This design was run with modified .lib files in place of the original ASAP7 PDK's. Gate delays, capacitances and power were changed (see the excerpt below), so these are not the results of the original ASAP7. The PDK's .lef, .gds and wire RC files are unchanged.

$ cat src/rtl/ddr_data_burst_if.sv
// Sequencer handshake and DDR DQ/DQS pin bundle for ddr_data_burst.
// Defining BURST_CHOP_EN adds the bc4 burst-chop request.
interface ddr_data_burst_if #(
    parameter int unsigned DATA_W = 8,
    parameter int unsigned BL     = 8
);
    localparam int unsigned WORD_W = DATA_W * BL;

    logic              rw_rdy;
    logic              cas_rw;
`ifdef BURST_CHOP_EN
    logic              bc4;
`endif
    logic [WORD_W-1:0] wr_data;
    logic              wr_valid;
    logic              wr_pop;
    logic [DATA_W-1:0] dq_rise_o;
    logic [DATA_W-1:0] dq_fall_o;
    logic              dq_oe;
    logic              dqs_rise_o;
    logic              dqs_fall_o;
    logic              dqs_oe;
    logic [DATA_W-1:0] dq_rise_i;
    logic [DATA_W-1:0] dq_fall_i;
    logic [WORD_W-1:0] rd_data;
    logic              rd_valid;
    logic              burst_done;
    logic              rw_overrun;
    logic              wr_underrun;

    modport master (
`ifdef BURST_CHOP_EN
        output bc4,
`endif
        output rw_rdy, cas_rw, wr_data, wr_valid, dq_rise_i, dq_fall_i,
        input  wr_pop, dq_rise_o, dq_fall_o, dq_oe, dqs_rise_o, dqs_fall_o, dqs_oe,
        input  rd_data, rd_valid, burst_done, rw_overrun, wr_underrun
    );

    modport slave (
`ifdef BURST_CHOP_EN
        input  bc4,
`endif
        input  rw_rdy, cas_rw, wr_data, wr_valid, dq_rise_i, dq_fall_i,
        output wr_pop, dq_rise_o, dq_fall_o, dq_oe, dqs_rise_o, dqs_fall_o, dqs_oe,
        output rd_data, rd_valid, burst_done, rw_overrun, wr_underrun
    );
endinterface

$ cat src/rtl/ddr_data_burst.sv
// DDR data-path burst stage: serializes write words onto DQ/DQS and assembles read words.
// Optional burst chop (4 beats via bc4) is enabled with the BURST_CHOP_EN macro.
module ddr_data_burst #(
    parameter int unsigned DATA_W = 8,
    parameter int unsigned BL     = 8
) (
    input  logic            clock_t,
    input  logic            reset_n,
    ddr_data_burst_if.slave bus
);
    localparam int unsigned WORD_W = DATA_W * BL;
    localparam int unsigned PAIRS  = BL / 2;
    localparam int unsigned PAIR_W = 2 * DATA_W;
    localparam int unsigned CNT_W  = $clog2(PAIRS) + 1;
    localparam logic [CNT_W-1:0] LAST_FULL = CNT_W'(PAIRS - 1);
    localparam logic [CNT_W-1:0] LAST_CHOP = CNT_W'(1);

    typedef enum logic [1:0] {IDLE, PRE, BURST, POST} state_t;

    state_t            state_q, state_d;
    logic [CNT_W-1:0]  cnt_q, cnt_d;
    logic              rd_q, rd_d;
    logic              chop_q, chop_d;
    logic [WORD_W-1:0] word_q, word_d;
    logic [WORD_W-1:0] cap_q, cap_d;

    logic [DATA_W-1:0] dq_rise_q, dq_rise_d, dq_fall_q, dq_fall_d;
    logic              dq_oe_q, dq_oe_d;
    logic              dqs_rise_q, dqs_rise_d, dqs_fall_q, dqs_fall_d;
    logic              dqs_oe_q, dqs_oe_d;
    logic              wr_pop_q, wr_pop_d;
    logic [WORD_W-1:0] rd_data_q, rd_data_d;
    logic              rd_valid_q, rd_valid_d;
    logic              done_q, done_d;
    logic              overrun_q, overrun_d;
    logic              underrun_q, underrun_d;

    logic              chop_in;
    logic              accept;
    logic [CNT_W-1:0]  last_cnt;
    logic [WORD_W-1:0] cap_merged;
    logic [PAIR_W-1:0] wr_pair;

`ifdef BURST_CHOP_EN
    assign chop_in = bus.bc4;
`else
    assign chop_in = 1'b0;
`endif

    assign last_cnt = chop_q ? LAST_CHOP : LAST_FULL;

    // Capture register with the current beat pair merged in at its slot
    assign cap_merged = cap_q
                      | (WORD_W'({bus.dq_fall_i, bus.dq_rise_i}) << (PAIR_W * 32'(cnt_q)));

    // Next state plus next values of every registered output
    always_comb begin
        state_d    = state_q;
        cnt_d      = cnt_q;
        rd_d       = rd_q;
        chop_d     = chop_q;
        word_d     = word_q;
        cap_d      = cap_q;
        overrun_d  = overrun_q;
        underrun_d = underrun_q;
        rd_data_d  = rd_data_q;
        dq_rise_d  = '0;
        dq_fall_d  = '0;
        dq_oe_d    = 1'b0;
        dqs_rise_d = 1'b0;
        dqs_fall_d = 1'b0;
        dqs_oe_d   = 1'b0;
        wr_pop_d   = 1'b0;
        rd_valid_d = 1'b0;
        done_d     = 1'b0;
        accept     = 1'b0;
        wr_pair    = '0;

        case (state_q)
            IDLE: accept = bus.rw_rdy;
            PRE: begin
                state_d = BURST;
                cnt_d   = '0;
                if (bus.rw_rdy) overrun_d = 1'b1;
            end
            BURST: begin
                if (bus.rw_rdy) overrun_d = 1'b1;
                if (rd_q) cap_d = cap_merged;
                if (cnt_q == last_cnt) state_d = POST;
                else                   cnt_d   = cnt_q + CNT_W'(1);
            end
            POST: begin
                state_d = IDLE;
                accept  = bus.rw_rdy;
            end
            default: state_d = IDLE;
        endcase

        // New burst accepted from IDLE or back-to-back from POST
        if (accept) begin
            state_d = PRE;
            rd_d    = bus.cas_rw;
            chop_d  = chop_in;
            cap_d   = '0;
            if (!bus.cas_rw) begin
                word_d   = bus.wr_valid ? bus.wr_data : '0;
                wr_pop_d = bus.wr_valid;
                if (!bus.wr_valid) underrun_d = 1'b1;
            end
        end

        wr_pair = PAIR_W'(word_d >> (PAIR_W * 32'(cnt_d)));

        case (state_d)
            PRE: dqs_oe_d = !rd_d;
            BURST: begin
                if (!rd_d) begin
                    dq_oe_d                = 1'b1;
                    dqs_oe_d               = 1'b1;
                    dqs_rise_d             = 1'b1;
                    {dq_fall_d, dq_rise_d} = wr_pair;
                end
            end
            POST: begin
                done_d = 1'b1;
                if (rd_d) begin
                    rd_valid_d = 1'b1;
                    rd_data_d  = cap_merged;
                end else begin
                    dqs_oe_d = 1'b1;
                end
            end
            default: ;
        endcase
    end

    always_ff @(posedge clock_t or negedge reset_n) begin
        if (!reset_n) begin
            state_q    <= IDLE;
            cnt_q      <= '0;
            rd_q       <= 1'b0;
            chop_q     <= 1'b0;
            word_q     <= '0;
            cap_q      <= '0;
            dq_rise_q  <= '0;
            dq_fall_q  <= '0;
            dq_oe_q    <= 1'b0;
            dqs_rise_q <= 1'b0;
            dqs_fall_q <= 1'b0;
            dqs_oe_q   <= 1'b0;
            wr_pop_q   <= 1'b0;
            rd_data_q  <= '0;
            rd_valid_q <= 1'b0;
            done_q     <= 1'b0;
            overrun_q  <= 1'b0;
            underrun_q <= 1'b0;
        end else begin
            state_q    <= state_d;
            cnt_q      <= cnt_d;
            rd_q       <= rd_d;
            chop_q     <= chop_d;
            word_q     <= word_d;
            cap_q      <= cap_d;
            dq_rise_q  <= dq_rise_d;
            dq_fall_q  <= dq_fall_d;
            dq_oe_q    <= dq_oe_d;
            dqs_rise_q <= dqs_rise_d;
            dqs_fall_q <= dqs_fall_d;
            dqs_oe_q   <= dqs_oe_d;
            wr_pop_q   <= wr_pop_d;
            rd_data_q  <= rd_data_d;
            rd_valid_q <= rd_valid_d;
            done_q     <= done_d;
            overrun_q  <= overrun_d;
            underrun_q <= underrun_d;
        end
    end

    assign bus.dq_rise_o   = dq_rise_q;
    assign bus.dq_fall_o   = dq_fall_q;
    assign bus.dq_oe       = dq_oe_q;
    assign bus.dqs_rise_o  = dqs_rise_q;
    assign bus.dqs_fall_o  = dqs_fall_q;
    assign bus.dqs_oe      = dqs_oe_q;
    assign bus.wr_pop      = wr_pop_q;
    assign bus.rd_data     = rd_data_q;
    assign bus.rd_valid    = rd_valid_q;
    assign bus.burst_done  = done_q;
    assign bus.rw_overrun  = overrun_q;
    assign bus.wr_underrun = underrun_q;
endmodule

$ cat src/flat_wrapper.sv
// flat-port wrapper written by rule: the top's interface ports become plain ports
module ddr_data_burst_flat 
#(
    parameter int unsigned DATA_W = 8,
    parameter int unsigned BL     = 8
)
  (clock_t, reset_n, bus_rw_rdy, bus_cas_rw, bus_wr_data, bus_wr_valid, bus_dq_rise_i, bus_dq_fall_i, bus_wr_pop, bus_dq_rise_o, bus_dq_fall_o, bus_dq_oe, bus_dqs_rise_o, bus_dqs_fall_o, bus_dqs_oe, bus_rd_data, bus_rd_valid, bus_burst_done, bus_rw_overrun, bus_wr_underrun);
  ddr_data_burst_if #(.DATA_W(DATA_W), .BL(BL)) bus_i ();
  input  logic clock_t;
  input  logic reset_n;
  input wire logic [$bits(bus_i.rw_rdy)-1:0] bus_rw_rdy;
  input wire logic [$bits(bus_i.cas_rw)-1:0] bus_cas_rw;
  input wire logic [$bits(bus_i.wr_data)-1:0] bus_wr_data;
  input wire logic [$bits(bus_i.wr_valid)-1:0] bus_wr_valid;
  input wire logic [$bits(bus_i.dq_rise_i)-1:0] bus_dq_rise_i;
  input wire logic [$bits(bus_i.dq_fall_i)-1:0] bus_dq_fall_i;
  output wire logic [$bits(bus_i.wr_pop)-1:0] bus_wr_pop;
  output wire logic [$bits(bus_i.dq_rise_o)-1:0] bus_dq_rise_o;
  output wire logic [$bits(bus_i.dq_fall_o)-1:0] bus_dq_fall_o;
  output wire logic [$bits(bus_i.dq_oe)-1:0] bus_dq_oe;
  output wire logic [$bits(bus_i.dqs_rise_o)-1:0] bus_dqs_rise_o;
  output wire logic [$bits(bus_i.dqs_fall_o)-1:0] bus_dqs_fall_o;
  output wire logic [$bits(bus_i.dqs_oe)-1:0] bus_dqs_oe;
  output wire logic [$bits(bus_i.rd_data)-1:0] bus_rd_data;
  output wire logic [$bits(bus_i.rd_valid)-1:0] bus_rd_valid;
  output wire logic [$bits(bus_i.burst_done)-1:0] bus_burst_done;
  output wire logic [$bits(bus_i.rw_overrun)-1:0] bus_rw_overrun;
  output wire logic [$bits(bus_i.wr_underrun)-1:0] bus_wr_underrun;
  assign bus_i.rw_rdy = bus_rw_rdy;
  assign bus_i.cas_rw = bus_cas_rw;
  assign bus_i.wr_data = bus_wr_data;
  assign bus_i.wr_valid = bus_wr_valid;
  assign bus_i.dq_rise_i = bus_dq_rise_i;
  assign bus_i.dq_fall_i = bus_dq_fall_i;
  assign bus_wr_pop = bus_i.wr_pop;
  assign bus_dq_rise_o = bus_i.dq_rise_o;
  assign bus_dq_fall_o = bus_i.dq_fall_o;
  assign bus_dq_oe = bus_i.dq_oe;
  assign bus_dqs_rise_o = bus_i.dqs_rise_o;
  assign bus_dqs_fall_o = bus_i.dqs_fall_o;
  assign bus_dqs_oe = bus_i.dqs_oe;
  assign bus_rd_data = bus_i.rd_data;
  assign bus_rd_valid = bus_i.rd_valid;
  assign bus_burst_done = bus_i.burst_done;
  assign bus_rw_overrun = bus_i.rw_overrun;
  assign bus_wr_underrun = bus_i.wr_underrun;
  ddr_data_burst #(.DATA_W(DATA_W), .BL(BL)) u_core (.clock_t(clock_t), .reset_n(reset_n), .bus(bus_i));
endmodule
$ cat config.mk
export PLATFORM = asap7
export DESIGN_NAME = ddr_data_burst_flat
export DESIGN_NICKNAME = d
export VERILOG_FILES = /design/src/rtl/ddr_data_burst_if.sv /design/src/rtl/ddr_data_burst.sv /design/src/flat_wrapper.sv
export SDC_FILE = /design/constraint.sdc
export NUM_CORES = 1
export LEC_CHECK = 0
export BC_NLDM_LIB_FILES = /design/modified/asap7sc7p5t_AO_RVT_FF_nldm_211120.lib /design/modified/asap7sc7p5t_INVBUF_RVT_FF_nldm_220122.lib /design/modified/asap7sc7p5t_OA_RVT_FF_nldm_211120.lib /design/modified/asap7sc7p5t_SIMPLE_RVT_FF_nldm_211120.lib /design/modified/asap7sc7p5t_SEQ_RVT_FF_nldm_220123.lib
export BUFFER_PORTS_ARGS = -buffer_cell BUFx2_ASAP7_75t_R
export CORE_MARGIN = 1
export CORE_UTILIZATION = 55
export CORNER = BC
export CTS_CLUSTER_DIAMETER = 30
export DETAILED_ROUTE_END_ITERATION = 10
export MAX_ROUTING_LAYER = M5
export PLACE_DENSITY = 0.86
export SYNTH_ARGS = -nofsm -noshare
export SYNTH_HDL_FRONTEND = slang
export SYNTH_SLANG_ARGS = --single-unit
$ cat constraint.sdc
# times in ps, capacitances in fF
create_clock -name clock_t -period 220 [get_ports clock_t]
set_clock_uncertainty 5 [all_clocks]
set_input_delay 22 -clock clock_t [delete_from_list [all_inputs] [get_ports clock_t]]
set_output_delay 22 -clock clock_t [all_outputs]
set_load 2 [all_outputs]
$ cat asap7_excerpts/config.mk
# Some lines of asap7/config.mk
# The design's config.mk overrides what is set with ?=.
export DONT_USE_CELLS          = *x1p*_ASAP7* *xp*_ASAP7*
export DONT_USE_CELLS          += SDF* ICG*
export IO_PLACER_H             ?= M4
export IO_PLACER_V             ?= M5
export PLACE_DENSITY ?= 0.60
export MIN_ROUTING_LAYER       ?= M2
export MIN_CLK_ROUTING_LAYER   ?= M4
export MAX_ROUTING_LAYER       ?= M7
$ cat asap7_excerpts/tech.lef
# Some lines of asap7/lef/asap7_tech_1x_201209.lef
LAYER M2
  TYPE ROUTING ;
  DIRECTION HORIZONTAL ;
  WIDTH 0.018 ;
  PITCH 0.045 0.036 ;
END M2
LAYER M3
  TYPE ROUTING ;
  DIRECTION VERTICAL ;
  PITCH 0.036 ;
  WIDTH 0.018 ;
END M3
LAYER M4
  TYPE ROUTING ;
  DIRECTION HORIZONTAL ;
  PITCH 0.048 ;
  WIDTH 0.024 ;
END M4
LAYER M5
  TYPE ROUTING ;
  DIRECTION VERTICAL ;
  PITCH 0.048 ;
  WIDTH 0.024 ;
END M5
LAYER M6
  TYPE ROUTING ;
  DIRECTION HORIZONTAL ;
  PITCH 0.064 ;
  WIDTH 0.032 ;
END M6
LAYER M7
  TYPE ROUTING ;
  DIRECTION VERTICAL ;
  PITCH 0.064 ;
  WIDTH 0.032 ;
  TYPE ROUTING ;
  DIRECTION VERTICAL ;
END M7
# Some lines of asap7/lef/asap7sc7p5t_28_R_1x_220121a.lef
SITE asap7sc7p5t
  CLASS CORE ;
  SIZE 0.054 BY 0.270 ;
END asap7sc7p5t
$ cat asap7_excerpts/setRC.tcl
# Some lines of asap7/setRC.tcl
# Resistance in kohm and capacitance in fF, per um of wire. Final timing uses extracted values instead.
set_layer_rc -layer M2 -resistance 4.62311E-02 -capacitance 1.84542E-01
set_layer_rc -layer M3 -resistance 3.63251E-02 -capacitance 1.53955E-01
set_layer_rc -layer M4 -resistance 2.03083E-02 -capacitance 1.89434E-01
set_layer_rc -layer M5 -resistance 1.93005E-02 -capacitance 1.71593E-01
set_layer_rc -layer M6 -resistance 1.18619E-02 -capacitance 1.76146E-01
set_layer_rc -layer M7 -resistance 1.25311E-02 -capacitance 1.47030E-01
set_wire_rc -signal -resistance 3.23151E-02 -capacitance 1.73323E-01
set_wire_rc -clock -resistance 5.13971E-02 -capacitance 1.44549E-01
$ cat asap7_excerpts/modified/cells.lib
/* modified .lib: these are not the original PDK's values */
/* An excerpt, not the whole library; the values are the modified ones that the flow read. Cells:
   for some kinds of gate, the type with the most total area after synthesis. Some cells of the
   worst setup path after synthesis are included. Delay tables are given for some arcs of that path,
   cut to the rows and columns near its slews and loads. Of an arc's conditions, only those that set
   its delay on the path are kept. Further tables are examples, with their first few index points
   only. All files have the units and conditions of the first. Everything else is left out. */
/* /design/modified/asap7sc7p5t_AO_RVT_FF_nldm_211120.lib (modified) */
library (asap7sc7p5t_AO_RVT_FF_nldm_211120) {
  delay_model : table_lookup;
  capacitive_load_unit (1,ff);
  leakage_power_unit : "1pW";
  time_unit : "1ps";
  voltage_unit : "1V";
  input_threshold_pct_fall : 50;
  input_threshold_pct_rise : 50;
  nom_voltage : 0.77;
  output_threshold_pct_fall : 50;
  output_threshold_pct_rise : 50;
  slew_lower_threshold_pct_fall : 10;
  slew_lower_threshold_pct_rise : 10;
  slew_upper_threshold_pct_fall : 90;
  slew_upper_threshold_pct_rise : 90;
  lu_table_template (delay_template_7x7_x1) {
    variable_1 : input_net_transition;
    variable_2 : total_output_net_capacitance;
  }
  power_lut_template (power_template_7x7_x1) {
    variable_1 : input_transition_time;
    variable_2 : total_output_net_capacitance;
  }
  cell (AOI21x1_ASAP7_75t_R) {
    area : 0.11664;
    leakage_power () {
      value : 148.658;
    }
    pin (Y) {
      direction : output;
      function : "(!A1 * !B) + (!A2 * !B)";
      max_capacitance : 23.04;
      timing () {
        related_pin : "A1";
        timing_sense : negative_unate;
        timing_type : combinational;
        cell_rise (delay_template_7x7_x1) {
          index_1 ("5, 10, 20");
          index_2 ("0.36, 0.72, 1.44");
          values ( \
            "5.61005, 6.58411, 8.44002", \
            "6.49385, 7.5767, 9.46477", \
            "7.70303, 8.94988, 11.1759" \
          );
        }
      }
      internal_power () {
        related_pin : "B";
        when : "(!A1 * !A2)";
        rise_power (power_template_7x7_x1) {
          index_1 ("5, 10, 20");
          index_2 ("0.36, 0.72, 1.44");
          values ( \
            "0.425488, 0.431752, 0.438263", \
            "0.418328, 0.421803, 0.427934", \
            "0.423888, 0.425132, 0.427363" \
          );
        }
      }
    }
    pin (A1) {
      direction : input;
      capacitance : 1.1902;
    }
    pin (A2) {
      direction : input;
      capacitance : 1.04618;
    }
    pin (B) {
      direction : input;
      capacitance : 1.19196;
    }
  }
}
/* /design/modified/asap7sc7p5t_INVBUF_RVT_FF_nldm_220122.lib (modified) */
library (asap7sc7p5t_INVBUF_RVT_FF_nldm_211120) {
  lu_table_template (delay_template_7x7_x1) {
    variable_1 : input_net_transition;
    variable_2 : total_output_net_capacitance;
  }
  cell (BUFx2_ASAP7_75t_R) {
    area : 0.0729;
    leakage_power () {
      value : 150.473;
    }
    pin (Y) {
      direction : output;
      function : "A";
      max_capacitance : 92.16;
      timing () {
        related_pin : "A";
        timing_sense : positive_unate;
        timing_type : combinational;
        cell_fall (delay_template_7x7_x1) {
          index_1 ("5, 10");
          index_2 ("1.44, 2.88, 5.76");
          values ( \
            "7.50126, 8.73908, 10.8758", \
            "8.41848, 9.65726, 11.7775" \
          );
        }
      }
    }
    pin (A) {
      direction : input;
      capacitance : 0.455863;
    }
  }
  cell (INVx1_ASAP7_75t_R) {
    area : 0.04374;
    leakage_power () {
      value : 53.4906;
    }
    pin (Y) {
      direction : output;
      function : "!A";
      max_capacitance : 46.08;
    }
    pin (A) {
      direction : input;
      capacitance : 0.464927;
    }
  }
  cell (INVx2_ASAP7_75t_R) {
    area : 0.05832;
    pin (Y) {
      direction : output;
      function : "!A";
      max_capacitance : 92.16;
      timing () {
        related_pin : "A";
        timing_sense : negative_unate;
        timing_type : combinational;
        cell_fall (delay_template_7x7_x1) {
          index_1 ("20, 40");
          index_2 ("1.44, 2.88, 5.76");
          values ( \
            "5.69255, 7.97498, 11.4623", \
            "7.14397, 10.2285, 14.8849" \
          );
        }
      }
    }
    pin (A) {
      direction : input;
      capacitance : 0.897906;
    }
  }
}
/* /design/modified/asap7sc7p5t_OA_RVT_FF_nldm_211120.lib (modified) */
library (asap7sc7p5t_OA_RVT_FF_nldm_211120) {
  lu_table_template (delay_template_7x7_x1) {
    variable_1 : input_net_transition;
    variable_2 : total_output_net_capacitance;
  }
  power_lut_template (power_template_7x7_x1) {
    variable_1 : input_transition_time;
    variable_2 : total_output_net_capacitance;
  }
  cell (OA211x2_ASAP7_75t_R) {
    area : 0.11664;
    leakage_power () {
      value : 234.023;
    }
    pin (Y) {
      direction : output;
      function : "(A1 * B * C) + (A2 * B * C)";
      max_capacitance : 92.16;
      internal_power () {
        related_pin : "C";
        when : "(!A1 * A2 * B)";
        rise_power (power_template_7x7_x1) {
          index_1 ("5, 10, 20");
          index_2 ("1.44, 2.88");
          values ( \
            "0.270896, 0.277977", \
            "0.268383, 0.275225", \
            "0.265265, 0.271046" \
          );
        }
      }
    }
    pin (A1) {
      direction : input;
      capacitance : 0.508696;
    }
    pin (A2) {
      direction : input;
      capacitance : 0.536194;
    }
    pin (B) {
      direction : input;
      capacitance : 0.410796;
    }
    pin (C) {
      direction : input;
      capacitance : 0.420425;
    }
  }
  cell (OAI21x1_ASAP7_75t_R) {
    area : 0.11664;
    pin (Y) {
      direction : output;
      function : "(!A1 * !A2) + (!B)";
      max_capacitance : 46.08;
      timing () {
        related_pin : "B";
        timing_sense : negative_unate;
        timing_type : combinational;
        when : "(!A1 * A2)";
        cell_rise (delay_template_7x7_x1) {
          index_1 ("10, 20");
          index_2 ("0.72, 1.44");
          values ( \
            "3.98155, 4.88347", \
            "5.18135, 6.40813" \
          );
        }
      }
    }
    pin (A1) {
      direction : input;
      capacitance : 1.16486;
    }
    pin (A2) {
      direction : input;
      capacitance : 1.01418;
    }
    pin (B) {
      direction : input;
      capacitance : 1.29616;
    }
  }
}
/* /design/modified/asap7sc7p5t_SIMPLE_RVT_FF_nldm_211120.lib (modified) */
library (asap7sc7p5t_SIMPLE_RVT_FF_nldm_250407) {
  lu_table_template (delay_template_7x7) {
    variable_1 : input_net_transition;
    variable_2 : total_output_net_capacitance;
  }
  cell (AND4x1_ASAP7_75t_R) {
    area : 0.10206;
    cell_leakage_power : 111.354;
    leakage_power () {
      value : 111.354;
    }
    pin (Y) {
      direction : output;
      function : "(A * B * C * D)";
      max_capacitance : 46.08;
      timing () {
        related_pin : "C";
        timing_sense : positive_unate;
        timing_type : combinational;
        cell_fall (delay_template_7x7) {
          index_1 ("10, 20");
          index_2 ("0.72, 1.44");
          values ( \
            "12.8314, 14.7314", \
            "15.6453, 17.5706" \
          );
        }
      }
    }
    pin (A) {
      direction : input;
      capacitance : 0.683894;
    }
    pin (B) {
      direction : input;
      capacitance : 0.638413;
    }
    pin (C) {
      direction : input;
      capacitance : 0.636595;
    }
    pin (D) {
      direction : input;
      capacitance : 0.655258;
    }
  }
  cell (MAJx2_ASAP7_75t_R) {
    area : 0.13122;
    cell_leakage_power : 226.375;
    leakage_power () {
      value : 226.375;
    }
    pin (Y) {
      direction : output;
      function : "(A * B) + (A * C) + (B * C)";
      max_capacitance : 92.16;
      timing () {
        related_pin : "A";
        timing_sense : positive_unate;
        timing_type : combinational;
        cell_rise (delay_template_7x7) {
          index_1 ("5, 10");
          index_2 ("1.44, 2.88");
          values ( \
            "13.2292, 15.2759", \
            "14.3789, 16.4225" \
          );
        }
      }
    }
    pin (A) {
      direction : input;
      capacitance : 0.481865;
    }
    pin (B) {
      direction : input;
      capacitance : 0.913011;
    }
    pin (C) {
      direction : input;
      capacitance : 0.786254;
    }
  }
  cell (NAND2x1_ASAP7_75t_R) {
    area : 0.08748;
    cell_leakage_power : 98.5808;
    leakage_power () {
      value : 98.5808;
    }
    pin (Y) {
      direction : output;
      function : "(!A) + (!B)";
      max_capacitance : 46.08;
      timing () {
        related_pin : "A";
        timing_sense : negative_unate;
        timing_type : combinational;
        cell_rise (delay_template_7x7) {
          index_1 ("5, 10, 20");
          index_2 ("0.72, 1.44, 2.88");
          values ( \
            "4.18767, 5.26889, 7.37062", \
            "5.07275, 6.16043, 8.27647", \
            "6.63892, 7.93309, 10.1326" \
          );
        }
      }
    }
    pin (A) {
      direction : input;
      capacitance : 0.863184;
    }
    pin (B) {
      direction : input;
      capacitance : 0.86444;
    }
  }
  cell (NOR2x1_ASAP7_75t_R) {
    area : 0.08748;
    cell_leakage_power : 109.636;
    leakage_power () {
      value : 109.636;
    }
    pin (Y) {
      direction : output;
      function : "(!A * !B)";
      max_capacitance : 46.08;
      timing () {
        related_pin : "A";
        timing_sense : negative_unate;
        timing_type : combinational;
        cell_rise (delay_template_7x7) {
          index_1 ("5, 10");
          index_2 ("0.72, 1.44, 2.88");
          values ( \
            "5.21697, 6.66946, 9.51034", \
            "6.15405, 7.6529, 10.508" \
          );
        }
      }
    }
    pin (A) {
      direction : input;
      capacitance : 0.91513;
    }
    pin (B) {
      direction : input;
      capacitance : 0.92752;
    }
  }
  cell (OR4x1_ASAP7_75t_R) {
    area : 0.10206;
    pin (Y) {
      direction : output;
      function : "(A) + (B) + (C) + (D)";
      max_capacitance : 46.08;
      timing () {
        related_pin : "C";
        timing_sense : positive_unate;
        timing_type : combinational;
        cell_fall (delay_template_7x7) {
          index_1 ("5, 10, 20");
          index_2 ("0.72, 1.44");
          values ( \
            "22.76, 25.383", \
            "23.573, 26.1839", \
            "25.181, 27.7886" \
          );
        }
      }
    }
    pin (A) {
      direction : input;
      capacitance : 0.610945;
    }
    pin (B) {
      direction : input;
      capacitance : 0.57069;
    }
    pin (C) {
      direction : input;
      capacitance : 0.569471;
    }
    pin (D) {
      direction : input;
      capacitance : 0.586312;
    }
  }
  cell (OR5x1_ASAP7_75t_R) {
    area : 0.11664;
    cell_leakage_power : 96.1979;
    leakage_power () {
      value : 96.1979;
    }
    pin (Y) {
      direction : output;
      function : "(A) + (B) + (C) + (D) + (E)";
      max_capacitance : 46.08;
    }
    pin (A) {
      direction : input;
      capacitance : 0.527626;
    }
    pin (B) {
      direction : input;
      capacitance : 0.485905;
    }
    pin (C) {
      direction : input;
      capacitance : 0.484041;
    }
    pin (D) {
      direction : input;
      capacitance : 0.484418;
    }
    pin (E) {
      direction : input;
      capacitance : 0.522334;
    }
  }
  cell (TIEHIx1_ASAP7_75t_R) {
    area : 0.04374;
    cell_leakage_power : 1.72969;
    leakage_power () {
      value : 1.72969;
    }
    pin (H) {
      direction : output;
      function : "1";
    }
  }
  cell (XNOR2x1_ASAP7_75t_R) {
    area : 0.17496;
    cell_leakage_power : 386.361;
    leakage_power () {
      value : 386.361;
    }
    pin (Y) {
      direction : output;
      function : "(A * B) + (!A * !B)";
      max_capacitance : 46.08;
      timing () {
        related_pin : "B";
        timing_sense : positive_unate;
        timing_type : combinational;
        when : "A";
        cell_rise (delay_template_7x7) {
          index_1 ("20, 40");
          index_2 ("2.88, 5.76, 11.52");
          values ( \
            "17.1417, 20.6661, 27.1305", \
            "19.2982, 22.8997, 29.4636" \
          );
        }
      }
    }
    pin (A) {
      direction : input;
      capacitance : 1.71484;
    }
    pin (B) {
      direction : input;
      capacitance : 1.73322;
    }
  }
}
/* /design/modified/asap7sc7p5t_SEQ_RVT_FF_nldm_220123.lib (modified) */
library (asap7sc7p5t_SEQ_RVT_FF_nldm_220123) {
  lu_table_template (delay_template_7x7) {
    variable_1 : input_net_transition;
    variable_2 : total_output_net_capacitance;
  }
  power_lut_template (passive_power_template_7x1) {
    variable_1 : input_transition_time;
  }
  cell (DFFASRHQNx1_ASAP7_75t_R) {
    area : 0.37908;
    leakage_power () {
      value : 282.193;
    }
    pin (QN) {
      direction : output;
      function : "IQN";
      max_capacitance : 46.08;
      timing () {
        related_pin : "CLK";
        timing_sense : non_unate;
        timing_type : rising_edge;
        cell_rise (delay_template_7x7) {
          index_1 ("5, 10, 20");
          index_2 ("1.44, 2.88, 5.76");
          values ( \
            "40.071, 45.8423, 55.4236", \
            "41.581, 47.3551, 56.9343", \
            "44.2621, 50.0357, 59.6179" \
          );
        }
      }
    }
    pin (CLK) {
      direction : input;
      capacitance : 0.437742;
      internal_power () {
        when : "(!D * !RESETN * !SETN * !QN)";
        rise_power (passive_power_template_7x1) {
          index_1 ("5, 10, 20");
          values ( \
            "0.451575, 0.445041, 0.438712" \
          );
        }
      }
    }
    pin (D) {
      direction : input;
      capacitance : 0.542383;
    }
    pin (RESETN) {
      direction : input;
      capacitance : 0.698531;
    }
    pin (SETN) {
      direction : input;
      capacitance : 1.01308;
    }
    ff (IQN,IQNN) {
      clear : "!SETN";
      clocked_on : "CLK";
      next_state : "!D";
      preset : "!RESETN";
    }
  }
}
Results with the modified .lib:
After elaboration in Yosys (flattened, before gate mapping)
Cells that the tools add are included.
- flip-flop bits (word level): 221
- input port bits: 85
- output and inout port bits: 89
- word-level logic and storage cells: 64
- add/subtract/negate cells: 1
- equality and inequality tests: 7
- shift-type cells: 2
- multiplexer cells: 25
- bitwise operators: 3
- reductions and logical operators: 11
- operator list (kind ; number):
    $mux 64 ; 6
    $or 64x64->64 ; 1
    $shl 16x7->64 ; 1
    $shr 64x7->16 ; 1
    $mux 8 ; 4
    $mux 1 ; 9
    $eq 2x2->1 const B ; 4
    $pmux 2 s3 ; 1
    $pmux 3 s2 ; 1
    $reduce_and 2->1 ; 3
    $reduce_or 2->1 ; 3
    $eq 2x1->1 const B ; 2
    $mux 2 ; 2
    $reduce_bool 2->1 ; 2
    $add 3x1->3 const B ; 1
    $eq 3x2->1 const B ; 1
    $mux 3 ; 1
    $reduce_and 3->1 ; 1
    $logic_not 2->1 ; 1
    $not 1->1 ; 2
    $pmux 1 s2 ; 1
    $logic_not 1->1 ; 1

Depth between registers and ports, before layout
- depth in word-level cells: 7
- gate-level depth with buffers: 11
- gate-level depth less buffers: 8

Worst setup path before layout
OpenSTA, ideal clock, no wires.
- kind: reg2reg
- from: reg u_core.state_q[1]
- to: reg u_core.dq_fall_q[1], in the netlist u_core.bus.dq_fall_o[1]
- setup time: 14.5 ps
- data arrival time: 161.6 ps
- slack: 38.9 ps
- cell stages (with the launch flop): 8
- cells stage by stage: DFFASRHQNx1 XNOR2x1 INVx2 BUFx2 OR5x1 AND4x1 OR4x1 OAI21x1
- RTL lines (item ; line ; source):
    start: declaration ; ddr_data_burst.sv:20 ; state_t state_q, state_d;
    start signal: assignment ; ddr_data_burst.sv:158 ; state_q <= state_d;
    $eq 2x2->1 or $logic_not 2->1 (tied branches) ; ddr_data_burst.sv:79 ; case (state_q)
    $reduce_or 2->1 (no source line) ; - ;
    $mux 1 ; ddr_data_burst.sv:79 ;
    $mux 2 (*) ; ddr_data_burst.sv:100 ; if (accept) begin
    via u_core.state_d[1] ; ddr_data_burst.sv:20 ;
    $eq 2x2->1 (*) ; ddr_data_burst.sv:114 ; case (state_d)
    $mux 8 (*) ; ddr_data_burst.sv:114 ;
    via u_core.dq_fall_d[1] ; ddr_data_burst.sv:27 ; logic [DATA_W-1:0] dq_rise_q, dq_rise_d, dq_fall_q, dq_fall_d;
    end signal: assignment ; ddr_data_burst.sv:165 ; dq_fall_q <= dq_fall_d;
    end: declaration ; ddr_data_burst.sv:27 ;
Mark *: on every way through the listed nets, which the timed path passes. The rest lies on a longest branch.
A chain may end at the register's enable or synchronous reset.

Final worst setup path
- from: reg u_core.state_q[1]
- to: reg u_core.rd_data_q[27], in the netlist u_core.bus.rd_data[27]
- RTL lines (item ; line ; source):
    $eq 2x2->1 or $logic_not 2->1 (tied branches) ; ddr_data_burst.sv:79 ;
    $reduce_or 2->1 (no source line) (*) ; - ;
    $mux 1 (*) ; ddr_data_burst.sv:79 ;
    $mux 1 (*) ; ddr_data_burst.sv:100 ;
    via u_core.rd_d ; ddr_data_burst.sv:22 ; logic rd_q, rd_d;
    $reduce_and 2->1 (no source line) (*) ; - ;
    end signal: assignment ; ddr_data_burst.sv:171 ; rd_data_q <= rd_data_d;
    end: declaration ; ddr_data_burst.sv:32 ; logic [WORD_W-1:0] rd_data_q, rd_data_d;
Marks and branches as above.

The excerpt's cells in the synthesized netlist
- cells by type (cell ; number ; total area (µm²)):
    DFFASRHQNx1 ; 221 ; 83.777
    AOI21x1 ; 80 ; 9.331
    OA211x2 ; 67 ; 7.815
    INVx1 ; 146 ; 6.386
    OAI21x1 ; 50 ; 5.832
    BUFx2 ; 78 ; 5.686
    NOR2x1 ; 64 ; 5.599
    NAND2x1 ; 54 ; 4.724
    AND4x1 ; 33 ; 3.368
    OR5x1 ; 16 ; 1.866
    OR4x1 ; 16 ; 1.633
    XNOR2x1 ; 1 ; 0.175
    MAJx2 ; 1 ; 0.131
    INVx2 ; 2 ; 0.117
    TIEHIx1 ; 1 ; 0.044
    other types (16) ; 176 ; 22.060
    all cells ; 1006 ; 158.543

Slew, load and delay along the worst setup path after synthesis
OpenSTA, ideal clock, no wires.
- kind: reg2reg
- clock arrival at the launching flip-flop: 0.0 ps
- arcs (cell ; pins ; edge in and out ; input transition (ps) ; fanout ; load capacitance (fF) ; cell delay (ps) ; arrival at the output (ps)):
    DFFASRHQNx1 ; CLK->QN ; rise->rise ; 0.0 ; 6 ; 4.41 ; 49.4 ; 49.4
    XNOR2x1 ; B->Y ; rise->rise ; 35.8 ; 7 ; 3.98 ; 20.2 ; 69.6
    INVx2 ; A->Y ; rise->fall ; 26.3 ; 3 ; 1.51 ; 6.3 ; 75.9
    BUFx2 ; A->Y ; fall->fall ; 7.6 ; 10 ; 5.30 ; 11.0 ; 86.9
    OR5x1 ; E->Y ; fall->fall ; 9.1 ; 2 ; 1.46 ; 32.2 ; 119.1
    AND4x1 ; C->Y ; fall->fall ; 14.0 ; 1 ; 0.57 ; 13.6 ; 132.7
    OR4x1 ; C->Y ; fall->fall ; 5.5 ; 1 ; 1.30 ; 24.9 ; 157.6
    OAI21x1 ; B->Y ; fall->rise ; 11.8 ; 1 ; 0.54 ; 4.0 ; 161.6
- data arrival time: 161.6 ps
- required time: 200.5 ps
- slack: 38.9 ps

Results with the modified .lib:
==> run summary <==
0 antenna diodes ended up in the layout. In this run the post-CTS setup repair buffer count came out at 0. The library cell with the largest summed area after synthesis was DFFASRHQNx1.

The share of async-settable or async-resettable flops after synthesis is 1.00. In the post-synthesis netlist, the biggest area contributors are DFFASRHQNx1 53%, AOI21x1 5.9%, OA211x2 4.9%. Clock-pin slew was measured on the worst setup and hold paths at 6 ps. Setup repair after global routing left no endpoint under its margin.

The average cell area after synthesis was 0.158 um^2; the max-capacitance violation count was 0. Summing all multi-input logic gate instances after layout gives 61.7 um^2. The path class of the tightest hold or removal check is input pin to register. The number of flip-flops and latches in the synthesized netlist works out to 221. In the layout the commonest cells are 243 x BUFx2, 221 x DFFASRHQNx1, 221 x TIEHIx1.

Clock insertion delay at the later pin of the skew report: 37 ps. At the end of the flow, the number of nets in the layout was 1514. Maximum number of buffers from clock root to sink: 3. Fill cells in the final layout number 1289. The tools report the floorplan die area as 360 um^2.

The number of port buffers was 172; the maximum resistive drop on vdd was 19200 uV. The tools report the remaining max-slew budget at the tightest pin as 0.429. The portion of synthesized cell area occupied by the leading cell type works out to 0.528. The count of pins on the block boundary is 174, and the total wire length after detailed routing is 3610 um. Summing all flip-flop and latch instances after layout gives 83.8 um^2. The number of H-tree branching levels was 1. The layout cell share with drive strength beyond 1 works out to 0.323. The tools report the clock tree root driver cell as BUFx4. After detailed routing, the number of remaining DRC violations is 0. Static timing analysis puts the maximum clock frequency at 4750 MHz.

On the critical path, the stage with the largest delay is an instance of DFFASRHQNx1. The critical path start-end classification was register to register. The floorplan die width was 19.0 um; the area of the core was 283 um^2. The final number of max-transition violations was 0. The library cell used most frequently in the layout, excluding fill and tap cells, is BUFx2.

The tools report the type of origin of the critical path as a register. Counting the buffers created by CTS gives 29. For this run the aggregate overflow at the end of global routing stands at 0. The tools report the synthesized instance count as 1006. The prevailing post-synth register cell is DFFASRHQNx1. The run gives 0 as the antenna violation net count after detailed routing.

The critical path goes through XNOR2x1 -> INVx2 -> OR3x1 -> OA21x2 -> NAND2x1 -> INVx1 -> BUFx6f -> OA211x2 -> AOI21x1. For this design the ratio of total power to cell area is 44300 nW/um^2. After routing, the total negative slack on setup checks comes to 0 ps.

The synthesized netlist occupies a cell area of 159 um^2. The pre-antenna-repair detailed-routing pass consisted of 4 iterations. The logs give 31 for the number of distinct library cell variants in the gate-level netlist after synthesis and 0 for the count of instances resized after the clock tree is built.

The worst setup path is captured at a register. The static leakage power is 150 nW, and the final clock period utilization by the worst path is 0.957. The overall global routing resource usage came out at 0.156. The total via count in the routed design came out at 11700.

The clock drives 221 sinks. The post-synthesis sequential area ratio is 0.528. TritonCTS built the clock tree.

The mean number of vias per cell is 7.44. The tools report the maximum number of pins on one net before global-route repair as 110. Of all nets on the critical path, the largest fanout is 58. Detailed placement finished with a half-perimeter wire length of 2330 um. Effective utilization at floorplan: 0.560. The worst-margin pin slew is 183 ps. For the worst setup path, the data arrival time is 226 ps. Together, buffers and inverters on the worst path number 3. The worst path required time was 236 ps; the number of global-route vias before repair was 10700.

The total number of yosys warnings is 1, and the utilization after layout is 0.678. The routed design could run at a clock period as short as 210 ps. Initial DRC count: 476. The wire length per cell after detailed routing came out at 2.30 um.

The delay of the slowest cell on the worst path is 54 ps. Count of final setup violators: 0. The run finished with clean final reports.

Area added between synthesis and finish: 20.9%. Broken down by cell family, the worst path's largest delay share belongs to flip-flops. The initialized floorplan defines 62 standard-cell rows.

At the end of routability-driven placement, the weighted congestion stood at 0.617. The die is 19.0 um tall. The final count of hold timing violations came out at 0.

The first global-routing pass estimated 5690 um of wire.
per-layer routing:
layer  vias up  wire (um)  part of all wire  GRT usage
M5           0        119             0.033     0.0273
M7           -          0                 0          -
M3        1072       1840              0.51      0.244
M2        6404       1190              0.33      0.289
M1        4094          -                 -          -
M4         128        462              0.13     0.0273
M6           0          0                 0          -
worst paths after layout:
check	to	slack, ps	start	depth (start not counted)
worst min register to register	u_core.bus.rd_data[10]	32	u_core.bus.rd_data[10]	1
worst max-delay path	u_core.bus.rd_data[27]	10	u_core.state_q[1]	9
min in group asynchronous	u_core.state_q[0]	4	reset_n	6
max in group asynchronous	u_core.bus.rd_data[4]	144	reset_n	6
worst max register to register	u_core.bus.rd_data[27]	10	u_core.state_q[1]	9
worst min-delay path	u_core.word_q[58]	2	bus_wr_data[58]	5
timing repair:
action	in CTS	in global routing
endpoints found under the setup margin	0	0
endpoints found under the hold margin	97	3
hold buffers	59	1
logic make-up after synthesis:
group	Yosys count	synth area share
flops	221	0.528
compound gates	333	0.258
xor+xnor	1	0.00110
other cells	2	0.000552
buf+inv	234	0.0817
simple gates	214	0.129
fa+ha+maj	1	0.000828
power breakdown:
part	total (W)	switching, W	leakage [nW]	internal [W]
Clock	0.00111	0.000492	9.50	0.000621
Sequential	0.00375	0.000390	36.5	0.00335
Combinational	0.00363	0.00201	104	0.00162
cells in the mapped netlist (all sizes together) (2+ instances only):
master	n
INV	148
AO22	16
OR2	4
OR3	6
BUF	86
AND5	17
AOI221	16
AOI21	80
OR4	16
NOR2	64
OA21	67
OA211	67
AND4	33
AO21	19
AND2	2
OR5	16
DFFASRHQN	221
AO31	16
OAI21	50
NAND2	54
worst register-to-register path: stages (launching register included):
cell and delay (ps):
DFFASRHQNx1 54, XNOR2x1 20, INVx2 6, OR3x1 22, OA21x2 11, NAND2x1 5
INVx1 13, BUFx6f 13, OA211x2 39, AOI21x1 8
per-stage QoR:
stage               worst slack, ps  total power [W]  cells  instance area (um^2)  hold slack (ps)
global route                   8.25          0.00872   1572                   192            0.254
detailed placement             23.8          0.00734   1462                   181             16.9
floorplan                      38.9          0.00668   1226                   168            0.266
CTS                            22.4          0.00846   1571                   192            0.125
finish                         9.57          0.00849   1572                   192             1.79
global placement               25.8          0.00727   1462                   181             18.0
flip-flops by register name (all words and copies together) (netlist names):
signal,flops
u_core.bus.rd_data,64
u_core.cap_q,64
u_core.word_q,64
u_core.bus.dq_fall_o,8
u_core.bus.dq_rise_o,8
u_core.cnt_q,3
u_core.state_q,2
u_core.bus.burst_done,1
u_core.bus.dqs_oe,1
u_core.bus.dqs_rise_o,1
u_core.bus.rd_valid,1
u_core.bus.rw_overrun,1
u_core.bus.wr_pop,1
u_core.bus.wr_underrun,1
u_core.rd_q,1
layout make-up:
type | instances | share of cell area
tie | 222 | 0.0506
sequential | 221 | 0.437
clock buffer | 47 | 0.0338
tap | 124 | 0.0189
multi-input combinational | 549 | 0.322
clock inverter | 3 | 0.00152
inverter | 148 | 0.0339
timing repair buffer | 258 | 0.102
Note: power is estimated with default switching activity, not from simulation.
